==> src/rtl/qspi_flash_ctrl.sv <==
// qspi_flash_ctrl -- quad-SPI flash read sequencer.
//
// Turns word read requests from the core memory bus into a complete
// quad-mode flash read: command byte, 24-bit address, dummy beats and
// 32 data bits. Each phase is one nibble per beat over a valid/ready
// interface to the downstream nibble shifter. The returned nibbles are
// assembled into a little-endian 32-bit word. The block also owns chip
// select framing, including the minimum deselect time between reads.
// Writes are not supported by the flash path: they are acknowledged and
// otherwise dropped.
//
// Ports:
//   clock      system clock
//   reset      asynchronous, active-low reset
//   qspi_in    core request  (mem_valid, mem_addr, mem_wdata, mem_wstrb)
//   qspi_out   core response (mem_rdata, mem_ready)
//   phy_valid  nibble beat offered to the shifter
//   phy_ready  shifter accepts / completes the current beat
//   phy_oe     1 = drive phy_dout onto DQ, 0 = sample DQ into phy_din
//   phy_dout   nibble to drive
//   phy_din    nibble sampled from DQ (meaningful on beats with phy_oe = 0)
//   phy_cs     flash chip select, active-low

package qspi_flash_pkg;

    typedef struct packed {
        logic        mem_valid;
        logic [31:0] mem_addr;
        logic [31:0] mem_wdata;
        logic [3:0]  mem_wstrb;
    } mem_in_type;

    typedef struct packed {
        logic [31:0] mem_rdata;
        logic        mem_ready;
    } mem_out_type;

endpackage

module qspi_flash_ctrl
    import qspi_flash_pkg::*;
#(
    parameter logic [7:0] READ_CMD = 8'hEB,
    parameter int         DUMMY    = 4,     // dummy beats, 0..15
    parameter int         CS_HIGH  = 2      // min deselect cycles, 1..255
) (
    input  logic        clock,
    input  logic        reset,
    input  mem_in_type  qspi_in,
    output mem_out_type qspi_out,
    output logic        phy_valid,
    input  logic        phy_ready,
    output logic        phy_oe,
    output logic [3:0]  phy_dout,
    input  logic [3:0]  phy_din,
    output logic        phy_cs
);

    localparam logic [2:0] ST_IDLE  = 3'd0;
    localparam logic [2:0] ST_CMD   = 3'd1;
    localparam logic [2:0] ST_ADDR  = 3'd2;
    localparam logic [2:0] ST_DUMMY = 3'd3;
    localparam logic [2:0] ST_DATA  = 3'd4;
    localparam logic [2:0] ST_DONE  = 3'd5;

    // Last counter value of each phase before moving on.
    localparam logic [7:0] CMD_LAST   = 8'd1;
    localparam logic [7:0] ADDR_LAST  = 8'd5;
    localparam logic [7:0] DUMMY_LAST = 8'((DUMMY > 0) ? DUMMY - 1 : 0);
    localparam logic [7:0] DATA_LAST  = 8'd7;
    localparam logic [7:0] DONE_LAST  = 8'(CS_HIGH - 1);

    // After the address phase, skip the dummy phase entirely when it is empty.
    localparam logic [2:0] AFTER_ADDR = (DUMMY == 0) ? ST_DATA : ST_DUMMY;

    logic [2:0]  state_reg, state_next;
    logic [7:0]  cnt_reg, cnt_next;
    logic [23:0] addr_reg, addr_next;     // shifts left one nibble per address beat
    logic [31:0] data_reg, data_next;
    logic [31:0] rdata_reg, rdata_next;
    logic        ready_reg, ready_next;

    logic        beat;
    logic [31:0] capture_word;

    // Only a 24-bit word-aligned address reaches the flash, and write data is
    // never used because writes are dropped.
    logic unused_in;
    assign unused_in = ^{qspi_in.mem_wdata, qspi_in.mem_addr[31:24], qspi_in.mem_addr[1:0]};

    assign beat = phy_valid & phy_ready;

    // Data beat k lands in nibble slot k^1. Even beats are the high nibble of
    // byte k/2 and odd beats the low nibble, so bytes assemble little-endian.
    genvar gi;
    generate
        for (gi = 0; gi < 8; gi++) begin : g_nib
            localparam logic [2:0] BEAT_IDX = 3'(gi ^ 1);
            assign capture_word[4*gi +: 4] = (cnt_reg[2:0] == BEAT_IDX) ? phy_din
                                                                         : data_reg[4*gi +: 4];
        end
    endgenerate

    always_comb begin
        state_next = state_reg;
        cnt_next   = cnt_reg;
        addr_next  = addr_reg;
        data_next  = data_reg;
        rdata_next = rdata_reg;
        ready_next = 1'b0;

        case (state_reg)
            ST_IDLE: begin
                // ready_reg still high means the write acknowledged last
                // cycle is still being presented; do not take it twice.
                if (qspi_in.mem_valid && !ready_reg) begin
                    if (qspi_in.mem_wstrb == 4'h0) begin
                        addr_next  = {qspi_in.mem_addr[23:2], 2'b00};
                        state_next = ST_CMD;
                        cnt_next   = 8'd0;
                    end else begin
                        ready_next = 1'b1;
                    end
                end
            end
            ST_CMD: begin
                if (beat) begin
                    if (cnt_reg == CMD_LAST) begin
                        state_next = ST_ADDR;
                        cnt_next   = 8'd0;
                    end else begin
                        cnt_next = cnt_reg + 8'd1;
                    end
                end
            end
            ST_ADDR: begin
                if (beat) begin
                    addr_next = {addr_reg[19:0], 4'h0};
                    if (cnt_reg == ADDR_LAST) begin
                        state_next = AFTER_ADDR;
                        cnt_next   = 8'd0;
                    end else begin
                        cnt_next = cnt_reg + 8'd1;
                    end
                end
            end
            ST_DUMMY: begin
                if (beat) begin
                    if (cnt_reg == DUMMY_LAST) begin
                        state_next = ST_DATA;
                        cnt_next   = 8'd0;
                    end else begin
                        cnt_next = cnt_reg + 8'd1;
                    end
                end
            end
            ST_DATA: begin
                if (beat) begin
                    data_next = capture_word;
                    if (cnt_reg == DATA_LAST) begin
                        // Publish the word including the final nibble so the
                        // response is valid in the first DONE cycle.
                        rdata_next = capture_word;
                        ready_next = 1'b1;
                        state_next = ST_DONE;
                        cnt_next   = 8'd0;
                    end else begin
                        cnt_next = cnt_reg + 8'd1;
                    end
                end
            end
            ST_DONE: begin
                if (cnt_reg == DONE_LAST) begin
                    state_next = ST_IDLE;
                    cnt_next   = 8'd0;
                end else begin
                    cnt_next = cnt_reg + 8'd1;
                end
            end
            default: begin
                state_next = ST_IDLE;
                cnt_next   = 8'd0;
            end
        endcase
    end

    always_ff @(posedge clock or negedge reset) begin
        if (!reset) begin
            state_reg <= ST_IDLE;
            cnt_reg   <= 8'd0;
            addr_reg  <= 24'd0;
            data_reg  <= 32'd0;
            rdata_reg <= 32'd0;
            ready_reg <= 1'b0;
        end else begin
            state_reg <= state_next;
            cnt_reg   <= cnt_next;
            addr_reg  <= addr_next;
            data_reg  <= data_next;
            rdata_reg <= rdata_next;
            ready_reg <= ready_next;
        end
    end

    // PHY controls decode straight from registered state. They only change
    // on a beat edge, so they hold steady through phy_ready stalls.
    always_comb begin
        phy_valid = 1'b0;
        phy_oe    = 1'b1;
        phy_dout  = 4'h0;
        case (state_reg)
            ST_CMD: begin
                phy_valid = 1'b1;
                phy_dout  = cnt_reg[0] ? READ_CMD[3:0] : READ_CMD[7:4];
            end
            ST_ADDR: begin
                phy_valid = 1'b1;
                phy_dout  = addr_reg[23:20];
            end
            ST_DUMMY, ST_DATA: begin
                phy_valid = 1'b1;
                phy_oe    = 1'b0;
            end
            default: begin
                phy_valid = 1'b0;
            end
        endcase
    end

    // Chip select is low exactly while beats are on offer, which keeps it
    // continuously low from the first command beat to the last data beat.
    assign phy_cs = ~phy_valid;

    assign qspi_out.mem_ready = ready_reg;
    assign qspi_out.mem_rdata = rdata_reg;

endmodule

==> config.mk <==
export PLATFORM = asap7
export DESIGN_NAME = qspi_flash_ctrl
export DESIGN_NICKNAME = d
export VERILOG_FILES = /design/src/rtl/qspi_flash_ctrl.sv
export SDC_FILE = /design/constraint.sdc
export NUM_CORES = 1
export LEC_CHECK = 0
export ABC_CLOCK_PERIOD_IN_PS = 320
export BUFFER_PORTS_ARGS = -buffer_cell BUFx2_ASAP7_75t_R
export CAP_MARGIN = 10
export CORE_ASPECT_RATIO = 1.75
export CORE_UTILIZATION = 56
export CORNER = TC
export DETAILED_ROUTE_END_ITERATION = 10
export HOLD_SLACK_MARGIN = 5.0
export MAX_ROUTING_LAYER = M5
export PLACE_DENSITY = 0.9
export SKIP_CTS_REPAIR_TIMING = 1
export SLEW_MARGIN = 5
export SYNTH_ARGS = -nofsm -noshare
export SYNTH_HDL_FRONTEND = slang
export SYNTH_SLANG_ARGS = --single-unit
==> constraint.sdc <==
# times in ps, capacitances in fF
create_clock -name clock -period 320 [get_ports clock]
set_input_delay 16 -clock clock [delete_from_list [all_inputs] [get_ports clock]]
set_output_delay 16 -clock clock [all_outputs]
set_load 0.5 [all_outputs]
==> results of run 1 <==
## area by class of cell
| class | instances | area [µm²] | area share, % |
|---|---|---|---|
| clock buffer | 13 | 1.677 | 1.865 |
| multi-input combinational | 304 | 31.52 | 35.06 |
| tie | 94 | 4.112 | 4.573 |
| tap | 110 | 3.208 | 3.567 |
| inverter | 50 | 2.202 | 2.449 |
| clock inverter | 3 | 0.2770 | 0.3081 |
| sequential | 94 | 35.63 | 39.63 |
| timing repair buffer | 146 | 11.28 | 12.55 |
## cell usage in the layout, fill, tap and decap left out, types with 3 or more instances in the layout
cell / count
BUFx4_ASAP7_75t_R: 9
TIEHIx1_ASAP7_75t_R: 94
OA211x2_ASAP7_75t_R: 46
AND3x1_ASAP7_75t_R: 17
INVx1_ASAP7_75t_R: 49
BUFx6f_ASAP7_75t_R: 5
NAND2x1_ASAP7_75t_R: 68
AOI21x1_ASAP7_75t_R: 48
OR3x1_ASAP7_75t_R: 8
BUFx3_ASAP7_75t_R: 19
DFFASRHQNx1_ASAP7_75t_R: 94
AO32x1_ASAP7_75t_R: 3
OAI21x1_ASAP7_75t_R: 5
BUFx2_ASAP7_75t_R: 122
AND5x1_ASAP7_75t_R: 5
NOR2x1_ASAP7_75t_R: 22
OA21x2_ASAP7_75t_R: 20
OAI22x1_ASAP7_75t_R: 3
AO21x1_ASAP7_75t_R: 23
AND2x2_ASAP7_75t_R: 11
## power by group
group          total (µW)  switching [µW]  leakage (µW)  internal, µW
logic                 527             275        0.0499           252
registers             566            86.3        0.0179           480
clock network         222             120       0.00250           103
total                1320             481        0.0703           835
## critical path, stage by stage, from the launching register on
cell and delay [ps]:
DFFASRHQNx1_ASAP7_75t_R 96, INVx2_ASAP7_75t_R 19, BUFx3_ASAP7_75t_R 27, AND3x1_ASAP7_75t_R 56, NAND2x1_ASAP7_75t_R 46, NAND2x1_ASAP7_75t_R 22, OA21x2_ASAP7_75t_R 24
## per-stage QoR
| step | instance area (µm²) | cells | setup slack (ps) | util [%] |
|---|---|---|---|---|
| 2_1_floorplan | 76.73 | 579 | 36.96 | - |
| 3_3_place_gp | 84.08 | 746 | 15.91 | 66.36 |
| 3_5_place_dp | 84.08 | 746 | 9.997 | 66.36 |
| 4_1_cts | 86.04 | 762 | 2.874 | 67.91 |
| 5_1_grt | 89.91 | 814 | 0.1585 | 70.97 |
| 6_report | 89.91 | 814 | 11.59 | 70.97 |
## metal layers
| metal | global-route usage [%] | vias to the layer above | routed length [µm] |
|---|---|---|---|
| M7 | - | - | 0 |
| M3 | 21.99 | 395 | 868 |
| M1 | - | 1981 | - |
| M5 | 2.503 | 0 | 47 |
| M4 | 2.592 | 53 | 144 |
| M6 | - | 0 | 0 |
| M2 | 18.54 | 2891 | 425 |
## how the worst min path moves through the flow
stage	start	end	slack, ps	cells after the start
4_1_cts	reset	addr_reg[4]	-36	1
6_report	qspi_in[58]	addr_reg[22]	8	5
5_1_grt	qspi_in[58]	addr_reg[22]	5	5
3_5_place_dp	reset	addr_reg[4]	39	1
2_1_floorplan	reset	addr_reg[10]	-5	0
3_3_place_gp	reset	addr_reg[4]	38	1
## cells by family (layout without fill, tap and decap cells)
group / count (synthesis) / count (layout) / share of synthesized area, %
AO/OA/AOI/OAI: 153 / 153 / 23.64
AND/OR/NAND/NOR: 149 / 149 / 19.28
buffers and inverters: 87 / 212 / 7.524
flip-flops: 94 / 94 / 49.04
XOR/XNOR: 2 / 2 / 0.4615
other: 1 / 94 / 0.06019
==> results.cfg, run 1 <==
[run_status]
run_status = completed

[route]
drc = 0
detailroute.via_count = 5320
drt_iter0_markers = 114
detail-route-antenna-nets = 0
drt_pass1_iterations = 4
post_drt_wl_per_cell_um = 1.824
wl_um = 1485
via_per_inst = 6.536

[sta]
achievable-frequency_mhz = 3242
totalNegativeSetupSlack_ps = 0
drv_slew = 0
rsz_0062_raised_after_global_routing = no
post-route-min-period_ps = 308.4
timing_worst_slew_pin_value_ps = 174.2
finalHoldViolations = 0
setup_violations = 0
final_clock_period_utilization_by_the_worst_path_pct = 96.38
fin_worst_skew_ps = 4.428
max_slew_margin_pct = 45.58
hold_ws_ps = 7.662

[yosys]
yosys-top-cells-count = 94 x DFFASRHQNx1_ASAP7_75t_R, 68 x NAND2x1_ASAP7_75t_R, 49 x INVx1_ASAP7_75t_R, 48 x AOI21x1_ASAP7_75t_R, 46 x OA211x2_ASAP7_75t_R
ys_warn_count = 1
netlist-cell-type-count = 39
yosys.cell_count.top_type = DFFASRHQNx1_ASAP7_75t_R
synth_flop_cell = DFFASRHQNx1_ASAP7_75t_R
synth_seq_cells = 94
synth.cell_area_um2 = 72.67
synthDominantCellAreaShare_pct = 49.04
synthesis.area_per_instance_um2 = 0.1495
synth_top_cells_by_area = DFFASRHQNx1_ASAP7_75t_R 49%, NAND2x1_ASAP7_75t_R 8.2%, AOI21x1_ASAP7_75t_R 7.7%, OA211x2_ASAP7_75t_R 7.4%, BUFx2_ASAP7_75t_R 3.0%
netlist_instances = 486
netlist.top_cell.by_area = DFFASRHQNx1_ASAP7_75t_R
ys_async_sr_fraction_pct = 100.0
seq_area_frac_synth_pct = 49.04

[final_layout]
nNetsFinal = 775
antennaDiodeCount = 0
final.fill_count = 574
post_route_cells_drive_above_1_share_pct = 36.08
areaGrowthSynthToFinish_pct = 23.74
largest_register_ff_count = 32

[clock_tree]
cts.htree.levels = 3
clkSlewWorstSetupHoldPaths_ps = 27
cts_tree = built
clock-root-buffer = BUFx4_ASAP7_75t_R
worstSkewPairLatency_ps = 65
cts_max_path_buffers = 2
numCtsBuffers = 9
cts_sinks = 94

[global_route]
grt_max_degree = 42
grt_residual_overflow = 0
first_pass_grt_wire_length_um = 2231
gr-usage-all-layers_pct = 12.33
via_count_of_the_first_global_routing_pass = 4840

[setup_path]
worst_r2r_path_depth = 6
end_kind = flop
critPathLaunch = cnt_reg[2]
worst_ep_required_time_ps = 369
crit_fanout = 9
crit_arrival_ps = 358
worstReg2RegEnd = data_reg[21]
critPathCapture = data_reg[21]
setup.reg_to_reg.worst_slack_ps = 12
critPathKind = flop to flop
startpoint_of_the_worst_register_to_register_path = cnt_reg[2]
crit_path_start_kind = flop

[floorplan]
initial_core_util_pct = 57.35
core_um2 = 126.7
boundaryPins = 116
die_w_um = 10.61
floorplan.die.height_um = 17.07
fp.dieArea_um2 = 181.1
rows = 55

[power_and_ir_drop]
power_density_nw_per_um2 = 14640
vdd_drop_max_mv = 4.410
power.total_uw = 1316
total_leakage_power_uw = 0.07030

[placement]
hpwl_after_detailed_placement_um = 1022
place_congestion = 0.5961
place.port_buffers = 73

[job]
maxCapViolCount = 0

[hold_path]
holdCritPathClass = primary input to flop
Note: power is estimated with default switching activity, not from simulation.
==> run 2, diff against run 1 <==
- ABC_CLOCK_PERIOD_IN_PS: 320 -> 330
- clock period: 320 -> 330 ps (I/O delays scaled with it)
==> run 2 against run 1 <==
Effect of this change: final cell count decreased by 1.1%; via count shrank 1.9%; utilization decreased by 0.72 points; hold slack gained 0.079 ps; total power decreased by 6.0%; critical path depth did not move; largest power group unchanged; highest routed layer unchanged.
==> results.cfg, run 2 (synthesis gave the netlist of run 1 again) <==
[run_status]
run_status = completed

[floorplan]
boundaryPins = 116
initial_core_util_pct = 57.35
die_w_um = 10.61
core_um2 = 126.7
fp.dieArea_um2 = 181.1
floorplan.die.height_um = 17.07
rows = 55

[final_layout]
finish.utilization_pct = 70.24
final.fill_count = 592
nNetsFinal = 767
combined_area_of_the_multi_input_logic_cells_um2 = 31.52
post_route_cells_drive_above_1_share_pct = 35.25
layout.cells.most_common = BUFx2_ASAP7_75t_R
finalNonFillerCells = 805
layout.area.seq_um2 = 35.63
areaGrowthSynthToFinish_pct = 22.47
final_design_area_no_fill_um2 = 89.00
largest_register_ff_count = 32
final_cell_mix = 117 x BUFx2_ASAP7_75t_R, 94 x DFFASRHQNx1_ASAP7_75t_R, 94 x TIEHIx1_ASAP7_75t_R
antennaDiodeCount = 0

[setup_path]
worst_ep_required_time_ps = 379
end_kind = flop
critPathKind = flop to flop
crit_arrival_ps = 371
crit_path_start_kind = flop
crit_fanout = 10

[route]
via_per_inst = 6.481
detail-route-antenna-nets = 0
drc = 0
drt_iter0_markers = 154
post_drt_wl_per_cell_um = 1.781
wl_um = 1434
drt_pass1_iterations = 3
detailroute.via_count = 5217

[placement]
place_congestion = 0.5962
post-place-cells = 742
instance_area_at_placement_um2 = 83.73
hpwl_after_detailed_placement_um = 1012
place.port_buffers = 73

[clock_tree]
clock-root-buffer = BUFx4_ASAP7_75t_R
clkSlewWorstSetupHoldPaths_ps = 28
worstSkewPairLatency_ps = 65
cts_sinks = 94
cts.htree.levels = 3
numCtsBuffers = 9
cts_tree = built
cts_max_path_buffers = 2

[global_route]
first_pass_grt_wire_length_um = 2203
via_count_of_the_first_global_routing_pass = 4858
grt_max_degree = 51
gr-usage-all-layers_pct = 12.19
grt_residual_overflow = 0

[hold_path]
holdCritPathClass = primary input to flop

[power_and_ir_drop]
vdd_drop_max_mv = 3.860
intPower_uw = 779.6
total_leakage_power_uw = 0.06919
sequentialPowerShare_pct = 44.2
p_comb_share_pct = 40.3
power.share.switching_pct = 36.99
power_density_nw_per_um2 = 13900
p_clk_share_pct = 15.5
p_sw_uw = 457.7

[sta]
totalNegativeSetupSlack_ps = 0
finalHoldViolations = 0
fin_worst_skew_ps = 4.565
drv_slew = 0
rsz_0062_raised_after_global_routing = no
setup_violations = 0
post-route-min-period_ps = 322.5
final_clock_period_utilization_by_the_worst_path_pct = 97.73
achievable-frequency_mhz = 3101
timing_worst_slew_pin_value_ps = 230.3
hold_ws_ps = 7.741
max_slew_margin_pct = 28.02

[job]
maxCapViolCount = 0
-- run 2: cell types whose count changed in the layout (fill, tap and decap cells not counted), sizes merged --
cell	delta
BUF	-10
INV	+1
-- run 2: power groups by stage --
stage	sequential (µW)	clock [µW]	combinational (µW)
6_report	547	192	499
3_5_place_dp	559	0	474
4_1_cts	548	194	477
3_3_place_gp	555	0	464
2_1_floorplan	541	0	418
5_1_grt	551	203	522
-- run 2: layout make-up --
class                   count  share of cell area [%]
tie cells                  94                   4.620
clock inverters             4                  0.4096
clock buffers              11                   1.458
multi-input cells         304                   35.42
flip-flops and latches     94                   40.04
well taps                 110                   3.604
inverters                  50                   2.474
repair buffers            138                   11.98
-- run 2: path summary, 6_finish.rpt --
| check | from | endpoint | slack [ps] | depth (start not counted) |
|---|---|---|---|---|
| worst max-delay path | cnt_reg[2] | data_reg[22] | 7 | 6 |
| worst min-delay path | qspi_in[53] | addr_reg[17] | 8 | 5 |
| worst max register to register | cnt_reg[2] | data_reg[22] | 7 | 6 |
| worst min register to register | rdata_reg[14] | rdata_reg[14] | 56 | 1 |
| max in group asynchronous | reset | rdata_reg[11] | 218 | 5 |
| min in group asynchronous | reset | data_reg[16] | 12 | 5 |
-- run 2: per-layer routing --
layer  global-route usage, %  up-vias  part of all wire (%)  routed length [µm]
M7                         -        -                     0                   0
M2                     18.18     2871                    30                 430
M5                     2.825        0                   3.4                  49
M4                     2.705       45                   9.4                 135
M1                         -     1964                     -                   -
M6                         -        0                     0                   0
M3                     21.48      337                    57                 818
-- run 2: worst max-delay path, stage by stage (launching register included) --
cell                     delay (ps)
DFFASRHQNx1_ASAP7_75t_R         102
INVx2_ASAP7_75t_R                20
BUFx3_ASAP7_75t_R                27
AND3x1_ASAP7_75t_R               58
NAND2x1_ASAP7_75t_R              49
NAND2x1_ASAP7_75t_R              22
OA21x2_ASAP7_75t_R               24
-- run 2: through the flow --
stage	setup slack [ps]	total power, µW
floorplan	46.96	958.6
global placement	20.30	1018
detailed placement	15.21	1033
CTS	10.99	1219
global route	1.652	1276
finish	7.486	1237
==> run 3, diff against run 2 <==
- MAX_ROUTING_LAYER: M5 -> not set
==> run 3 against run 2 <==
Effect of this change: clock power about the same; routed wire length increased by 0.42%; clock skew increased by 0.40 ps; register-to-register slack improved by 10 ps; global-route usage decreased by 3.0 points; combinational power increased by 1%; sequential power about the same; largest cell class unchanged; largest power group unchanged.
==> results.cfg, run 3 (synthesis gave the netlist of run 1 again) <==
[run_status]
run_status = completed

[power_and_ir_drop]
p_sw_uw = 475.0
p_clk_share_pct = 15.6
vdd_drop_max_mv = 4.767
power.share.switching_pct = 38.21
power_density_nw_per_um2 = 13790
p_comb_share_pct = 40.5
intPower_uw = 767.9
sequentialPowerShare_pct = 43.9
power.total_uw = 1243
total_leakage_power_uw = 0.07016

[floorplan]
rows = 55
initial_core_util_pct = 57.35
core_um2 = 126.7
floorplan.die.height_um = 17.07
fp.dieArea_um2 = 181.1
die_w_um = 10.61
boundaryPins = 116

[global_route]
first_pass_grt_wire_length_um = 2180
grt_max_degree = 51
top_usage_layer = M3
via_count_of_the_first_global_routing_pass = 4805
grt_residual_overflow = 0
globalRoutem3Util_pct = 20.95
gr-usage-all-layers_pct = 9.172
m4_track_usage_gr_pct = 3.133
grt.m2_usage_pct = 17.99

[hold_path]
hold_sp = qspi_in[53]
holdCritPathClass = primary input to flop
holdPathStages = 5
hold-path-endpoint = addr_reg[17]

[placement]
place_worst_setup_slack_ps = 13.63
place.port_buffers = 73
place_congestion = 0.5537
post-place-cells = 742
hpwl_after_detailed_placement_um = 1001

[final_layout]
nNetsFinal = 776
final_cell_mix = 123 x BUFx2_ASAP7_75t_R, 94 x DFFASRHQNx1_ASAP7_75t_R, 94 x TIEHIx1_ASAP7_75t_R
combined_area_of_the_multi_input_logic_cells_um2 = 31.52
layout.area.seq_um2 = 35.63
layout.cells.most_common = BUFx2_ASAP7_75t_R
final.fill_count = 581
finalNonFillerCells = 815
post_route_cells_drive_above_1_share_pct = 36.17
areaGrowthSynthToFinish_pct = 24.06
largest_register_ff_count = 32
antennaDiodeCount = 0

[setup_path]
worst_r2r_path_depth = 6
end_kind = flop
worst_ep_required_time_ps = 391
crit_arrival_ps = 373
startpoint_of_the_worst_register_to_register_path = cnt_reg[1]
critPathLaunch = cnt_reg[1]
crit_fanout = 6
crit_path_start_kind = flop
setup.reg_to_reg.worst_slack_ps = 18
worstReg2RegEnd = cnt_reg[5]
critPathKind = flop to flop

[route]
drc = 0
drt_pass1_iterations = 3
dr_wl_m4_um = 153
detailroute.via_count = 5265
dr_wl_m3_um = 831
drt_iter0_markers = 129
post_drt_wl_per_cell_um = 1.767
route.layer.m2.wl_um = 419
via_per_inst = 6.460
detail-route-antenna-nets = 0
wl_um = 1440

[clock_tree]
cts.htree.levels = 3
cts_tree = built
worstSkewPairLatency_ps = 67
cts_max_path_buffers = 2
clock-root-buffer = BUFx4_ASAP7_75t_R
clkSlewWorstSetupHoldPaths_ps = 30
numCtsBuffers = 9
cts_sinks = 94

[sta]
achievable-frequency_mhz = 3201
setup_violations = 0
max_slew_margin_pct = 29.34
post-route-min-period_ps = 312.5
finalWorstSetupSlack_ps = 17.55
finalHoldViolations = 0
totalNegativeSetupSlack_ps = 0
drv_slew = 0
final_clock_period_utilization_by_the_worst_path_pct = 94.68
rsz_0062_raised_after_global_routing = no
timing_worst_slew_pin_value_ps = 226.1
fin_worst_skew_ps = 4.963

[job]
maxCapViolCount = 0
-- run 3: cell types whose count changed in the layout (fill, tap and decap cells not counted) --
cell	delta
CKINVDCx5p33_ASAP7_75t_R	+2
INVx3_ASAP7_75t_R	-1
BUFx10_ASAP7_75t_R	-1
BUFx3_ASAP7_75t_R	+3
BUFx2_ASAP7_75t_R	+6
BUFx8_ASAP7_75t_R	-1
INVx8_ASAP7_75t_R	+1
INVx4_ASAP7_75t_R	-1
INVx5_ASAP7_75t_R	+2
-- run 3: per-layer routing --
layer	part of all wire, %	vias up
M7	0	-
M4	11	39
M2	29	2861
M6	0	0
M3	58	383
M1	-	1982
M5	2.4	0
-- run 3: worst max-delay path, cell delays in order, from the launching register on --
cell and delay, ps:
DFFASRHQNx1_ASAP7_75t_R 81, BUFx3_ASAP7_75t_R 35, NOR3x1_ASAP7_75t_R 34, NAND2x1_ASAP7_75t_R 14, AO32x1_ASAP7_75t_R 47, OR3x2_ASAP7_75t_R 51, OA211x2_ASAP7_75t_R 43
-- run 3: how the worst max path moves through the flow --
stage                    endpoint  cells past startpoint
CTS                   phy_dout[1]                      5
detailed placement  rdata_reg[29]                      5
global placement    rdata_reg[29]                      5
floorplan              cnt_reg[7]                      6
finish                 cnt_reg[5]                      6
global route         data_reg[19]                      5
-- run 3: power by group through the flow --
stage                     logic (µW)  clock network, µW  registers (µW)
after global placement           464                  0             555
after floorplan                  418                  0             541
after global routing             526                205             551
after detailed placement         474                  0             558
final                            504                194             545
after CTS                        475                196             548
-- run 3: final cells by class --
| cell class | instances | share of cell area [%] |
|---|---|---|
| tie cells | 94 | 4.561 |
| multi-input cells | 304 | 34.97 |
| clock buffers | 9 | 1.019 |
| inverters | 50 | 2.442 |
| clock inverters | 7 | 1.326 |
| well taps | 110 | 3.558 |
| repair buffers | 147 | 12.60 |
| flip-flops and latches | 94 | 39.53 |
-- run 3: stage by stage --
step | hold slack (ps) | utilization [%] | instance area (µm²)
floorplan | -4.663 | - | 76.73
global placement | 42.45 | 66.09 | 83.73
detailed placement | 45.16 | 66.09 | 83.73
CTS | -33.52 | 67.76 | 85.85
global route | 4.853 | 71.15 | 90.15
finish | 5.544 | 71.15 | 90.15
